==> config.mk <==
export PLATFORM = asap7
export DESIGN_NAME = eth_axil_regfile
export DESIGN_NICKNAME = d
export VERILOG_FILES = /design/src/rtl/eth_regs_pkg.sv /design/src/rtl/eth_axil_wr_collect.sv /design/src/rtl/eth_axil_regfile.sv
export SDC_FILE = /design/constraint.sdc
export NUM_CORES = 1
export LEC_CHECK = 0
export ABC_AREA = 1
export BUFFER_PORTS_ARGS = -buffer_cell BUFx2_ASAP7_75t_R
export CORE_MARGIN = 1
export CORE_UTILIZATION = 56
export CORNER = TC
export CTS_CLUSTER_SIZE = 28
export DETAILED_ROUTE_END_ITERATION = 8
export GPL_TIMING_DRIVEN = 1
export PLACE_DENSITY = 0.83
export SETUP_SLACK_MARGIN = 20.0
export SYNTH_ARGS = -nofsm -noshare
export SYNTH_HDL_FRONTEND = slang
export SYNTH_HIERARCHICAL = 1
export SYNTH_MINIMUM_KEEP_SIZE = 0
export SYNTH_SLANG_ARGS = --single-unit
export TNS_END_PERCENT = 50
==> constraint.sdc <==
# times in ps, capacitances in fF
create_clock -name AXI_Clk -period 488 [get_ports AXI_Clk]
set_input_delay 48.8 -clock AXI_Clk [delete_from_list [all_inputs] [get_ports AXI_Clk]]
set_output_delay 48.8 -clock AXI_Clk [all_outputs]
set_load 2 [all_outputs]
==> src/rtl/eth_regs_pkg.sv <==
// Shared definitions for the eth_top AXI4-Lite register file: response codes,
// register-map word offsets and the write-collector state encoding.
package eth_regs_pkg;

    localparam logic [1:0] BRESP_OKAY   = 2'b00;
    localparam logic [1:0] BRESP_SLVERR = 2'b10;

    typedef enum logic [1:0] {
        WR_IDLE    = 2'd0,
        WR_COLLECT = 2'd1,
        WR_RESP    = 2'd2
    } wr_state_t;

    // First status register sits directly after the control block.
    function automatic int stat_base_idx(input int n_ctrl);
        return n_ctrl;
    endfunction

    function automatic int irq_status_idx(input int n_ctrl, input int n_stat);
        return n_ctrl + n_stat;
    endfunction

    function automatic int irq_enable_idx(input int n_ctrl, input int n_stat);
        return n_ctrl + n_stat + 1;
    endfunction

    // Expand four byte enables into a 32-bit bit mask.
    function automatic logic [31:0] strb_mask(input logic [3:0] strb);
        logic [31:0] mask;
        for (int i = 0; i < 4; i++) begin
            mask[8*i +: 8] = {8{strb[i]}};
        end
        return mask;
    endfunction

endpackage

==> src/rtl/eth_axil_wr_collect.sv <==
// AXI4-Lite write-side collector: holds AW and W independently, presents a
// single-cycle commit to the register storage and drives the B channel.
//
//   state      | meaning
//   -----------+-----------------------------------------------------------
//   WR_IDLE    | nothing held, both AW and W may handshake
//   WR_COLLECT | exactly one of address / data held, waiting for the other
//   WR_RESP    | write committed, bvalid high until bready
module eth_axil_wr_collect #(
    parameter int ADDR_W = 12
) (
    input  logic              clk,
    input  logic              rst_n,
    input  logic              enable,
    input  logic              awvalid,
    output logic              awready,
    input  logic [ADDR_W-1:0] awaddr,
    input  logic              wvalid,
    output logic              wready,
    input  logic [31:0]       wdata,
    input  logic [3:0]        wstrb,
    output logic              bvalid,
    input  logic              bready,
    output logic [1:0]        bresp,
    output logic              cm_valid,
    output logic [ADDR_W-3:0] cm_idx,
    output logic [31:0]       cm_data,
    output logic [3:0]        cm_strb,
    input  logic              cm_err
);
    import eth_regs_pkg::*;

    wr_state_t         state;
    logic              aw_held;
    logic              w_held;
    logic [ADDR_W-3:0] aw_idx_q;
    logic [31:0]       w_data_q;
    logic [3:0]        w_strb_q;
    logic              aw_hs;
    logic              w_hs;
    logic              unused_addr_bits;

    assign unused_addr_bits = ^awaddr[1:0];

    assign awready = enable && !aw_held && !bvalid;
    assign wready  = enable && !w_held && !bvalid;
    assign aw_hs   = awvalid && awready;
    assign w_hs    = wvalid && wready;

    // A commit fires on the edge where the second half arrives, using the
    // live bus value for whichever half is handshaking right now.
    assign cm_valid = (aw_held || aw_hs) && (w_held || w_hs);
    assign cm_idx   = aw_held ? aw_idx_q : awaddr[ADDR_W-1:2];
    assign cm_data  = w_held ? w_data_q : wdata;
    assign cm_strb  = w_held ? w_strb_q : wstrb;

    // Holding registers, commit sequencing and B-channel response.
    always_ff @(posedge clk or negedge rst_n) begin
        if (!rst_n) begin
            state    <= WR_IDLE;
            aw_held  <= 1'b0;
            w_held   <= 1'b0;
            aw_idx_q <= '0;
            w_data_q <= '0;
            w_strb_q <= '0;
            bvalid   <= 1'b0;
            bresp    <= BRESP_OKAY;
        end else begin
            case (state)
                WR_IDLE, WR_COLLECT: begin
                    if (cm_valid) begin
                        aw_held <= 1'b0;
                        w_held  <= 1'b0;
                        bvalid  <= 1'b1;
                        bresp   <= cm_err ? BRESP_SLVERR : BRESP_OKAY;
                        state   <= WR_RESP;
                    end else begin
                        if (aw_hs) begin
                            aw_held  <= 1'b1;
                            aw_idx_q <= awaddr[ADDR_W-1:2];
                        end
                        if (w_hs) begin
                            w_held   <= 1'b1;
                            w_data_q <= wdata;
                            w_strb_q <= wstrb;
                        end
                        state <= (aw_held || aw_hs || w_held || w_hs) ? WR_COLLECT : WR_IDLE;
                    end
                end
                WR_RESP: begin
                    if (bready) begin
                        bvalid <= 1'b0;
                        state  <= WR_IDLE;
                    end
                end
                default: state <= WR_IDLE;
            endcase
        end
    end

endmodule

==> src/rtl/eth_axil_regfile.sv <==
// AXI4-Lite slave register file for eth_top: control registers, sampled
// status inputs, sticky W1C interrupt status with enable mask and a level Irq.
module eth_axil_regfile #(
    parameter int ADDR_W = 12,
    parameter int N_CTRL = 4,
    parameter int N_STAT = 4,
    parameter int N_IRQ  = 8
) (
    input  logic                AXI_Clk,
    input  logic                AXI_Rstn,
    input  logic                AXI_awvalid,
    output logic                AXI_awready,
    input  logic [ADDR_W-1:0]   AXI_awaddr,
    input  logic                AXI_wvalid,
    output logic                AXI_wready,
    input  logic [31:0]         AXI_wdata,
    input  logic [3:0]          AXI_wstrb,
    output logic                AXI_bvalid,
    input  logic                AXI_bready,
    output logic [1:0]          AXI_bresp,
    input  logic                AXI_arvalid,
    output logic                AXI_arready,
    input  logic [ADDR_W-1:0]   AXI_araddr,
    output logic                AXI_rvalid,
    input  logic                AXI_rready,
    output logic [31:0]         AXI_rdata,
    output logic [1:0]          AXI_rresp,
    output logic [32*N_CTRL-1:0] Ctrl_Regs,
    output logic [N_CTRL-1:0]   Ctrl_Wr_Pulse,
    input  logic [32*N_STAT-1:0] Stat_Regs,
    input  logic [N_IRQ-1:0]    Irq_Events,
    output logic                Irq
);
    import eth_regs_pkg::*;

    localparam int IDX_W = ADDR_W - 2;
    localparam logic [IDX_W-1:0] STAT_LO = IDX_W'(stat_base_idx(N_CTRL));
    localparam logic [IDX_W-1:0] IRQ_ST  = IDX_W'(irq_status_idx(N_CTRL, N_STAT));
    localparam logic [IDX_W-1:0] IRQ_EN  = IDX_W'(irq_enable_idx(N_CTRL, N_STAT));

    if (N_CTRL + N_STAT + 2 > (1 << IDX_W)) begin : g_map_check
        $error("eth_axil_regfile: register map does not fit in ADDR_W");
    end
    if (N_IRQ < 1 || N_IRQ > 32) begin : g_irq_check
        $error("eth_axil_regfile: N_IRQ must be 1..32");
    end

    logic              live;
    logic              cm_valid;
    logic [IDX_W-1:0]  cm_idx;
    logic [31:0]       cm_data;
    logic [3:0]        cm_strb;
    logic              cm_err;
    logic [31:0]       cm_mask;
    logic [N_CTRL-1:0] pulse_d;
    logic [N_IRQ-1:0]  irq_clr;
    logic [31:0]       ctrl_q [N_CTRL];
    logic [N_IRQ-1:0]  irq_stat_q;
    logic [N_IRQ-1:0]  irq_en_q;
    logic [31:0]       irq_stat_w;
    logic [31:0]       irq_en_w;
    logic [IDX_W-1:0]  ar_idx;
    logic [31:0]       rd_data;
    logic              rd_err;
    logic              unused_ar_bits;

    assign unused_ar_bits = ^AXI_araddr[1:0];

    // Ready outputs stay low until the first clock after reset release.
    always_ff @(posedge AXI_Clk or negedge AXI_Rstn) begin
        if (!AXI_Rstn) live <= 1'b0;
        else           live <= 1'b1;
    end

    eth_axil_wr_collect #(.ADDR_W(ADDR_W)) u_wr (
        .clk      (AXI_Clk),
        .rst_n    (AXI_Rstn),
        .enable   (live),
        .awvalid  (AXI_awvalid),
        .awready  (AXI_awready),
        .awaddr   (AXI_awaddr),
        .wvalid   (AXI_wvalid),
        .wready   (AXI_wready),
        .wdata    (AXI_wdata),
        .wstrb    (AXI_wstrb),
        .bvalid   (AXI_bvalid),
        .bready   (AXI_bready),
        .bresp    (AXI_bresp),
        .cm_valid (cm_valid),
        .cm_idx   (cm_idx),
        .cm_data  (cm_data),
        .cm_strb  (cm_strb),
        .cm_err   (cm_err)
    );

    // Only CTRL, IRQ_STATUS and IRQ_ENABLE accept writes.
    assign cm_err  = !((cm_idx < STAT_LO) || (cm_idx == IRQ_ST) || (cm_idx == IRQ_EN));
    assign cm_mask = strb_mask(cm_strb);
    assign irq_clr = (cm_valid && cm_idx == IRQ_ST) ? (cm_data[N_IRQ-1:0] & cm_mask[N_IRQ-1:0]) : '0;

    // Per-register write strobe; fires even when no byte is enabled.
    always_comb begin
        pulse_d = '0;
        for (int k = 0; k < N_CTRL; k++) begin
            pulse_d[k] = cm_valid && (cm_idx == IDX_W'(k));
        end
    end

    for (genvar k = 0; k < N_CTRL; k++) begin : g_ctrl_out
        assign Ctrl_Regs[32*k +: 32] = ctrl_q[k];
    end

    // Register storage, write pulses, sticky interrupt status and Irq level.
    always_ff @(posedge AXI_Clk or negedge AXI_Rstn) begin
        if (!AXI_Rstn) begin
            for (int k = 0; k < N_CTRL; k++) ctrl_q[k] <= '0;
            Ctrl_Wr_Pulse <= '0;
            irq_en_q      <= '0;
            irq_stat_q    <= '0;
            Irq           <= 1'b0;
        end else begin
            for (int k = 0; k < N_CTRL; k++) begin
                if (pulse_d[k]) ctrl_q[k] <= (ctrl_q[k] & ~cm_mask) | (cm_data & cm_mask);
            end
            if (cm_valid && cm_idx == IRQ_EN) begin
                irq_en_q <= (irq_en_q & ~cm_mask[N_IRQ-1:0]) | (cm_data[N_IRQ-1:0] & cm_mask[N_IRQ-1:0]);
            end
            Ctrl_Wr_Pulse <= pulse_d;
            // New events override a same-cycle clear.
            irq_stat_q    <= (irq_stat_q & ~irq_clr) | Irq_Events;
            Irq           <= |(irq_stat_q & irq_en_q);
        end
    end

    always_comb begin
        irq_stat_w = '0;
        irq_en_w   = '0;
        irq_stat_w[N_IRQ-1:0] = irq_stat_q;
        irq_en_w[N_IRQ-1:0]   = irq_en_q;
    end

    assign ar_idx      = AXI_araddr[ADDR_W-1:2];
    assign AXI_arready = live && !AXI_rvalid;

    // Read decode; anything not matched is unmapped and returns zero.
    always_comb begin
        rd_data = '0;
        rd_err  = 1'b1;
        for (int k = 0; k < N_CTRL; k++) begin
            if (ar_idx == IDX_W'(k)) begin
                rd_data = ctrl_q[k];
                rd_err  = 1'b0;
            end
        end
        for (int k = 0; k < N_STAT; k++) begin
            if (ar_idx == IDX_W'(N_CTRL + k)) begin
                rd_data = Stat_Regs[32*k +: 32];
                rd_err  = 1'b0;
            end
        end
        if (ar_idx == IRQ_ST) begin
            rd_data = irq_stat_w;
            rd_err  = 1'b0;
        end
        if (ar_idx == IRQ_EN) begin
            rd_data = irq_en_w;
            rd_err  = 1'b0;
        end
    end

    // R channel: capture on AR handshake, hold until rready.
    always_ff @(posedge AXI_Clk or negedge AXI_Rstn) begin
        if (!AXI_Rstn) begin
            AXI_rvalid <= 1'b0;
            AXI_rdata  <= '0;
            AXI_rresp  <= BRESP_OKAY;
        end else if (AXI_arvalid && AXI_arready) begin
            AXI_rvalid <= 1'b1;
            AXI_rdata  <= rd_data;
            AXI_rresp  <= rd_err ? BRESP_SLVERR : BRESP_OKAY;
        end else if (AXI_rvalid && AXI_rready) begin
            AXI_rvalid <= 1'b0;
        end
    end

endmodule

==> results of run 1 <==
==> final timing paths <==
kind | end | slack [ps] | cells after the start
worst min-delay path | AXI_rdata[8]$_DFFE_PN0P_ | 4 | 5
max in group asynchronous | Ctrl_Wr_Pulse[0]$_DFF_PN0_ | 391 | 5
worst max-delay path | Ctrl_Regs[121]$_DFFE_PN0P_ | 29 | 9
worst max register to register | Ctrl_Regs[121]$_DFFE_PN0P_ | 29 | 9
worst min register to register | AXI_rresp[1]$_DFFE_PN0P_ | 58 | 1
min in group asynchronous | AXI_rdata[18]$_DFFE_PN0P_ | 15 | 5
==> cell type report <==
| cell class | count | area (µm²) |
|---|---|---|
| clock inverters | 3 | 0.2187 |
| clock buffers | 45 | 7.028 |
| fillers | 1890 | 100.8 |
| inverters | 296 | 13.28 |
| tie cells | 239 | 10.45 |
| multi-input cells | 997 | 103.7 |
| flip-flops and latches | 236 | 89.46 |
| repair buffers | 685 | 50.84 |
| well taps | 144 | 4.199 |
==> per-stage QoR <==
stage               setup slack (ps)  hold slack, ps  instance area (µm²)  total power [µW]  util (%)
floorplan                      51.80           27.64                226.0              1089         -
global placement               47.89           58.01                250.8              1195     65.99
detailed placement             41.77           58.04                250.8              1208     65.99
CTS                            34.39       0.0004302                278.0              1737     73.16
global route                   13.90          0.1158                279.2              1807     73.47
finish                         29.47           4.414                279.2              1754     73.47
==> state kept, by name, summed over array words and instances (netlist names), 2 cells and up <==
| signal | count |
|---|---|
| u_wr/w_data_q | 32 |
| u_wr/aw_idx_q | 10 |
| irq_stat_q | 8 |
| Ctrl_Regs | 128 |
| irq_en_q | 8 |
| Ctrl_Wr_Pulse | 4 |
| u_wr/w_strb_q | 4 |
| AXI_rdata | 32 |
| u_wr/state | 2 |
==> worst max-delay path: stages, from the launching register on <==
cell and delay, ps:
DFFASRHQNx1 94, BUFx3 42, OAI21x1 17, AND2x2 25, INVx1 38, NOR2x1 36
AND3x1 48, NAND2x1 88, NOR2x1 26, AO21x1 27
==> routing by layer <==
metal	up-vias	share of wire, %
M1	6717	-
M2	9842	32
M3	1742	48
M4	263	16
M5	0	4.0
M6	0	0
M7	-	0
==> layout by cell type (no fill, tap or decap), types with 2 or more instances in the layout <==
master | synthesis | routed
TIEHIx1 | 2 | 237
AOI21x1 | 33 | 33
NAND2x1 | 83 | 83
OA21x2 | 90 | 90
AND3x1 | 22 | 22
NOR2x1 | 246 | 246
OR4x1 | 13 | 13
BUFx6f | 10 | 7
AO21x1 | 225 | 225
NAND3x1 | 55 | 55
NOR3x2 | 2 | 2
TIELOx1 | 2 | 2
NOR3x1 | 7 | 7
OR2x2 | 3 | 3
AO22x1 | 4 | 4
BUFx8 | 5 | 33
DFFASRHQNx1 | 236 | 236
BUFx3 | 20 | 20
INVx3 | 1 | 4
BUFx2 | 49 | 664
OAI22x1 | 4 | 4
AOI221x1 | 16 | 16
OR3x1 | 21 | 21
NAND3x2 | 3 | 3
NOR2x2 | 7 | 7
OAI21x1 | 109 | 109
NAND2x2 | 6 | 6
AND2x2 | 8 | 8
INVx1 | 281 | 281
INVx2 | 12 | 12
BUFx4 | 0 | 3
BUFx10 | 0 | 3
AO221x1 | 9 | 9
AOI22x1 | 28 | 28
==> power by group through the flow <==
stage / clock, µW / sequential [µW] / combinational [µW]
floorplan: 0 / 579 / 510
global placement: 0 / 591 / 604
detailed placement: 0 / 594 / 613
CTS: 481 / 585 / 671
global route: 502 / 590 / 715
finish: 483 / 586 / 685
==> what timing repair did <==
action	4_1_cts	5_1_grt
hold buffers	273	16
setup buffers	0	0
endpoints found under the hold margin	187	17
endpoints found under the setup margin	0	41
==> logic make-up (layout without fill, tap and decap cells) <==
family	count (synthesis)	after routing	share of synthesized area [%]
compound gates	519	519	25.64
buf+inv	390	1029	10.38
flops	236	236	41.47
other cells	4	239	0.08110
simple gates	478	478	22.43
==> flow_summary.ini, run 1 <==
[outcome]
status = complete, no violations

[cts]
clockRootBuffer = BUFx4
cts_tree = built
clock_path_buffers = 3
cts_buffers = 29
clock_latency_ps = 106
htreeDepth = 1
cts.clk_slew.worst_paths_ps = 16
cts.sinks = 236

[setup_path]
cp.arrival_ps = 554
crit_type = register to register
crit_path_end_kind = register
required_ps = 583
cp-startpoint = u_wr/aw_held$_DFFE_PN0P_
cp_max_fo = 16
rr_startpoint = u_wr/aw_held$_DFFE_PN0P_
startpoint_type = register

[power_and_ir_drop]
p_switching_uw = 712.0
swShare_pct = 40.59
internal_power_uw = 1042
max-vdd-ir-drop_mv = 3.766
p_seq_share_pct = 33.4
power.leakage_uw = 0.2260
p_per_area_nw_per_um2 = 6282
comb_power_share_pct = 39.0
clock_power_share_pct = 27.5

[job]
cap_violations = 0

[floorplanning]
die_w_um = 21.63
die-height_um = 21.63
core_um2 = 380.0
dieArea_um2 = 467.7
row_count = 72
start_util_pct = 56.77
ios = 377

[finish]
areaGrowthSynthToFinish_pct = 29.41
nNetsFinal = 2687
drive_above_1_share_pct = 34.79
layout.cells.non_filler = 2645
n_antenna_cell = 0

[synthesis]
synth_top_area_share_pct = 41.47
synth_commonest_cells = 281 x INVx1, 246 x NOR2x1, 236 x DFFASRHQNx1, 225 x AO21x1, 109 x OAI21x1
yosys-top-cells-area = DFFASRHQNx1 41%, NOR2x1 10%, AO21x1 9.1%
synth_top_cell_by_area = DFFASRHQNx1
async_flop_share_pct = 100.0
synth_seq_cells = 236
postSynthAreaPerCell_um2 = 0.1326
synth_warnings = 33
ys_seq_area_share_pct = 41.47
syn_inst = 1627
synthesis.area_um2 = 215.7
synth_ff_type = DFFASRHQNx1
yosysUniqueCellTypes = 39
yosysMostFrequentCell = INVx1

[placement]
hpwlAfterDp_um = 4441
io_buffers = 370
place_inst = 2308
gp_congestion = 0.6031

[route]
routed_via_density = 7.019
route.detailed.drc = 0
wirelength_um = 6168
vias = 18560
ant_nets = 0
drt-m2-wl_um = 1984
drt_iter0_drc = 428
first_pass_iters = 5
dr_wl_m4_um = 982
wl_per_cell_um = 2.332
wl_m3_um = 2953

[global_routing]
m2_usage_pct = 36.39
grt_pass1_vias = 16860
grt_max_degree = 78
grtUsagem4_pct = 4.580
globalRouteOverflowTotal = 0
grt_pass1_wl_um = 9118
grt_use_m3_pct = 31.47
busiest_layer = M2
grt.total_usage_pct = 15.48

[timing]
maxSlewHeadroom_pct = 35.05
drv_slew = 0
skew_ps = 8.767
finalSetupViolCount = 0
fin_crit_ps = 458.5
worst_pin_slew_ps = 207.8
rsz0062_at_grt = yes
finalHoldViolCount = 0
setup_tns_ps = 0
post-route-period-util_pct = 93.96
clock.fmax_mhz = 2181

[worst_hold_path]
hp-class = primary input to register
holdCritStartpoint = Stat_Regs[104]
(Power assumes the default switching activity.)
==> inputs of run 2 (changes only) <==
CTS_BUF_LIST = BUFx16f_ASAP7_75t_R   (was not set)
==> run 2 against run 1 <==
Effect of this change: largest power group unchanged; routed wire length shrank 8.2%; highest routed layer unchanged; clock skew shrank 0.49 ps; hold slack lost 0.82 ps; register-to-register slack is essentially flat; combinational power shrank 9.3%; core utilization shrank 5.7 points; worst setup slack lost 1.1 ps; via count shrank 8.5%; sequential power is essentially flat; non-clock buffer count shrank 271; global-route usage shrank 1.2 points.
==> flow_summary.ini, run 2 (synthesized netlist as in run 1, its figures left out) <==
[outcome]
status = complete, no violations

[timing]
drv_slew = 0
finalSetupViolCount = 0
rsz0062_at_grt = yes
post-route-period-util_pct = 94.19
skew_ps = 8.276
setup_tns_ps = 0
clock.fmax_mhz = 2175
fin_crit_ps = 459.7
worst_pin_slew_ps = 298.9
finalHoldViolCount = 0
fin_hold_ws_ps = 3.592
maxSlewHeadroom_pct = 6.585

[setup_path]
regToRegSetupSlack_ps = 28
crit_path_end_kind = register
critPathCapture = Ctrl_Regs[124]$_DFFE_PN0P_
cp.arrival_ps = 523
reg2regPathDepth = 9
path_cells = NAND2x2 -> OAI21x1 -> AND2x2 -> INVx1 -> NOR2x1 -> AND3x1 -> NAND2x1 -> NOR2x1 -> AO21x1
cp-startpoint = u_wr/bvalid$_DFFE_PN0P_
cp_slowest_cell = DFFASRHQNx1
required_ps = 552
startpoint_type = register
rr_startpoint = u_wr/bvalid$_DFFE_PN0P_
slowest_delay_ps = 89
crit_type = register to register
cp_max_fo = 16
r2r-end = Ctrl_Regs[124]$_DFFE_PN0P_
cp_common_cell = NOR2x1

[route]
ant_nets = 0
first_pass_iters = 4
routed_via_density = 7.226
wl_per_cell_um = 2.406
route.detailed.drc = 0
drt_iter0_drc = 359
wirelength_um = 5660
vias = 17000

[floorplanning]
die-height_um = 21.63
die_w_um = 21.63
row_count = 72
dieArea_um2 = 467.7
start_util_pct = 56.77
core_um2 = 380.0
ios = 377

[cts]
clock_path_buffers = 3
cts_buffers = 15
cts_tree = built
clock_latency_ps = 71
cts.clk_slew.worst_paths_ps = 19
clockRootBuffer = BUFx16f
htreeDepth = 1
cts_setup_buffers = 0
cts.repair.resized = 0
cts.sinks = 236

[finish]
final_cell_area_um2 = 257.7
largest_reg_flops = 128
layout.cells.non_filler = 2352
n_antenna_cell = 0
areaGrowthSynthToFinish_pct = 19.46
seqCellArea_um2 = 89.46
layout_commonest_cell = BUFx2
nNetsFinal = 2402
mostFrequentLayoutCells = 387 x BUFx2, 282 x INVx1, 246 x NOR2x1
fillers = 2057
multi_input_area_um2 = 103.7
drive_above_1_share_pct = 26.09

[global_routing]
busiest_layer = M2
grt_use_m3_pct = 28.40
grtUsagem4_pct = 4.219
grt_max_degree = 103
m2_usage_pct = 34.54
globalRouteOverflowTotal = 0
grt.total_usage_pct = 14.24
grt_pass1_vias = 15220
grt_pass1_wl_um = 8380

[placement]
hpwlAfterDp_um = 4441
place_inst = 2308
io_buffers = 370
gp_congestion = 0.6031
dpl_cell_area_um2 = 250.8

[power_and_ir_drop]
p_per_area_nw_per_um2 = 6366
power.leakage_uw = 0.2039
max-vdd-ir-drop_mv = 3.955

[job]
cap_violations = 0

[worst_hold_path]
hp-class = primary input to register
## run 2: cell types whose count changed in the layout (fill, tap and decap cells not counted), sizes merged
cell  delta
BUF    -301
INV      +8
## run 2: layout make-up
cell class              count  area share, %
tie cells                 239          4.056
inverters                 296          5.154
multi-input cells         997          40.24
clock buffers              15          1.867
flip-flops and latches    236          34.71
well taps                 144          1.629
clock inverters            11         0.3168
repair buffers            414          12.02
## run 2: worst min path at each step
stage / startpoint / to / slack, ps / depth (start not counted)
after floorplan: AXI_Rstn / AXI_rdata[0]$_DFFE_PN0P_ / 28 / 0
after global placement: AXI_rdata[8]$_DFFE_PN0P_ / AXI_rdata[8]$_DFFE_PN0P_ / 58 / 1
after detailed placement: AXI_rresp[1]$_DFFE_PN0P_ / AXI_rresp[1]$_DFFE_PN0P_ / 58 / 1
after CTS: AXI_bready / u_wr/state[1]$_DFFE_PN0P_ / 0.04 / 3
after global routing: AXI_wdata[26] / u_wr/w_data_q[26]$_DFFE_PN0P_ / 0.2 / 3
final: AXI_wdata[26] / u_wr/w_data_q[26]$_DFFE_PN0P_ / 4 / 3
## run 2: worst max-delay path: cells and delay by family (launching register included)
kind                   cells  cell delay, ps
and+or+nand+nor            6             265
DFF                        1              89
buffers and inverters      1              39
AOI/OAI and AO/OA          2              50
## run 2: what timing repair did
action / CTS / global route
endpoints found under the setup margin: 0 / 10
hold endpoints to repair: 39 / 4
hold buffers: 17 / 1
## run 2: through the flow
| stage | utilization, % | setup WS [ps] | total power, µW |
|---|---|---|---|
| global placement | 65.99 | 47.89 | 1195 |
| detailed placement | 65.99 | 41.77 | 1208 |
| floorplan | - | 51.80 | 1089 |
| CTS | 67.80 | 34.36 | 1639 |
| finish | 67.82 | 28.33 | 1641 |
| global route | 67.82 | 16.70 | 1692 |
## run 2: where the power goes
part	internal, µW	leakage (µW)	switching [µW]
Clock	221	0.00854	214
Combinational	204	0.159	416
Sequential	521	0.0362	63.5
## run 2: layer usage
layer  wire [µm]  share of wire, %  vias up
M1             -                 -     6138
M2          1904                34     9179
M3          2665                47     1469
M4           877                15      209
M5           212               3.7        0
M6             0                 0        0
M7             0                 0        -
==> inputs of run 3 (changes only) <==
CORE_ASPECT_RATIO = 1.4   (was not set)
==> run 3 against run 2 <==
Effect of this change: register-to-register slack about the same; clock power down 3%; clock skew shrank 2.4 ps; count of clock-buffer cells in the layout unchanged; worst setup slack got worse by 0.72 ps; final cell count up 0.81%; core utilization grew 0.16 points; via count fell by 1.9%; first-iteration DRC count is 5.6% higher; global-route usage decreased by 0.17 points; largest cell class unchanged.
==> flow_summary.ini, run 3 (synthesized netlist as in run 1, its figures left out) <==
[outcome]
status = complete, no violations

[placement]
hpwlAfterDp_um = 4343
gp_congestion = 0.5769
dpl_cell_area_um2 = 251.5
io_buffers = 370

[finish]
nNetsFinal = 2397
largest_reg_flops = 128
drive_above_1_share_pct = 25.76
mostFrequentLayoutCells = 383 x BUFx2, 284 x INVx1, 246 x NOR2x1
areaGrowthSynthToFinish_pct = 19.50
n_antenna_cell = 0
layout_commonest_cell = BUFx2
final_cell_area_um2 = 257.8

[route]
first_pass_iters = 4
dr_wl_m4_um = 817
ant_nets = 0
drt_iter0_drc = 379
vias = 16670
route.detailed.drc = 0
wl_m3_um = 2712
wirelength_um = 5557
drt-m2-wl_um = 1878
routed_via_density = 7.032
wl_per_cell_um = 2.344

[power_and_ir_drop]
comb_power_share_pct = 38.1
clock_power_share_pct = 26.0
max-vdd-ir-drop_mv = 4.193
p_switching_uw = 678.5
internal_power_uw = 940.3
swShare_pct = 41.91
power.leakage_uw = 0.2031
p_per_area_nw_per_um2 = 6280
total_power_uw = 1619
p_seq_share_pct = 35.9

[cts]
cts_setup_buffers = 0
htreeDepth = 1
cts.clk_slew.worst_paths_ps = 18
clock_path_buffers = 3
cts.sinks = 236
clockRootBuffer = BUFx16f
cts_tree = built
cts_buffers = 14
clock_latency_ps = 69

[timing]
rsz0062_at_grt = yes
fin_crit_ps = 460.4
worst_pin_slew_ps = 232.4
finalSetupViolCount = 0
skew_ps = 5.853
drv_slew = 0
post-route-period-util_pct = 94.34
setup_tns_ps = 0
finalHoldViolCount = 0
maxSlewHeadroom_pct = 27.39
clock.fmax_mhz = 2172
fin_hold_ws_ps = 3.263

[worst_hold_path]
holdCritStartpoint = Stat_Regs[116]
hp-class = primary input to register

[setup_path]
cp_max_fo = 16
path_cells = NAND2x2 -> OAI21x1 -> AND2x2 -> INVx1 -> NOR2x1 -> AND3x1 -> NAND2x1 -> NOR2x1 -> AO21x1
path_buf_inv = 1
cp_slowest_cell = DFFASRHQNx1
cp_common_cell = NOR2x1
crit_path_end_kind = register
slowest_delay_ps = 90
rr_startpoint = u_wr/bvalid$_DFFE_PN0P_
regToRegSetupSlack_ps = 28
crit_type = register to register
cp.arrival_ps = 520
cp-startpoint = u_wr/bvalid$_DFFE_PN0P_
crit_family = simple AND/OR/NAND/NOR gates
required_ps = 548
startpoint_type = register

[global_routing]
grt_max_degree = 93
globalRouteOverflowTotal = 0
grt.total_usage_pct = 14.08
grt_pass1_vias = 15210
grt_pass1_wl_um = 8408

[floorplanning]
die-height_um = 25.22
start_util_pct = 56.89
core_um2 = 379.2
row_count = 85
die_w_um = 18.59
dieArea_um2 = 468.8
ios = 377

[job]
cap_violations = 0
run 3: final cells by class:
type / instances / area, µm²
Sequential cell: 236 / 89.46
Timing Repair Buffer: 410 / 30.63
Clock buffer: 15 / 4.811
Tap cell: 170 / 4.957
Tie cell: 239 / 10.45
Multi-Input combinational cell: 997 / 103.7
Inverter: 296 / 13.28
Fill cell: 2103 / 121.4
Clock inverter: 8 / 0.4957
run 3: metrics by stage:
step	utilization [%]	instances	setup slack [ps]
CTS	67.96	2370	27.62
detailed placement	66.31	2334	36.28
floorplan	-	1862	51.80
finish	67.98	2371	27.61
global route	67.98	2371	10.03
global placement	66.31	2334	44.53
run 3: per-layer routing:
metal / share of wire, % / global-route usage, % / vias to the layer above
M1: - / - / 6126
M2: 34 / 32.70 / 9019
M3: 49 / 28.86 / 1365
M4: 15 / 4.929 / 162
M5: 2.7 / 2.549 / 0
M6: 0 / 0 / 0
M7: 0 / 0 / -
run 3: worst min-delay path, stage by stage:
cell,delay [ps]
BUFx2,16
AOI221x1,13
AOI22x1,10
run 3: what timing repair did:
item | 4_1_cts | 5_1_grt
endpoints found under the setup margin | 0 | 14
hold buffers | 13 | 1
gates resized for setup | 0 | 0
hold endpoints to repair | 48 | 2
run 3: worst paths after layout:
path | to | cells past startpoint
min reg2reg | AXI_rdata[14]$_DFFE_PN0P_ | 1
max in group asynchronous | Ctrl_Regs[115]$_DFFE_PN0P_ | 4
min | AXI_rdata[20]$_DFFE_PN0P_ | 3
min in group asynchronous | u_wr/aw_idx_q[6]$_DFFE_PN0P_ | 3
max | Ctrl_Regs[120]$_DFFE_PN0P_ | 9
max reg2reg | Ctrl_Regs[120]$_DFFE_PN0P_ | 9
run 3: power groups by stage:
stage	clock network [µW]	registers, µW	logic (µW)
6_report	422	581	616
5_1_grt	438	585	647
4_1_cts	422	581	615
3_5_place_dp	0	591	610
3_3_place_gp	0	588	604
2_1_floorplan	0	579	510
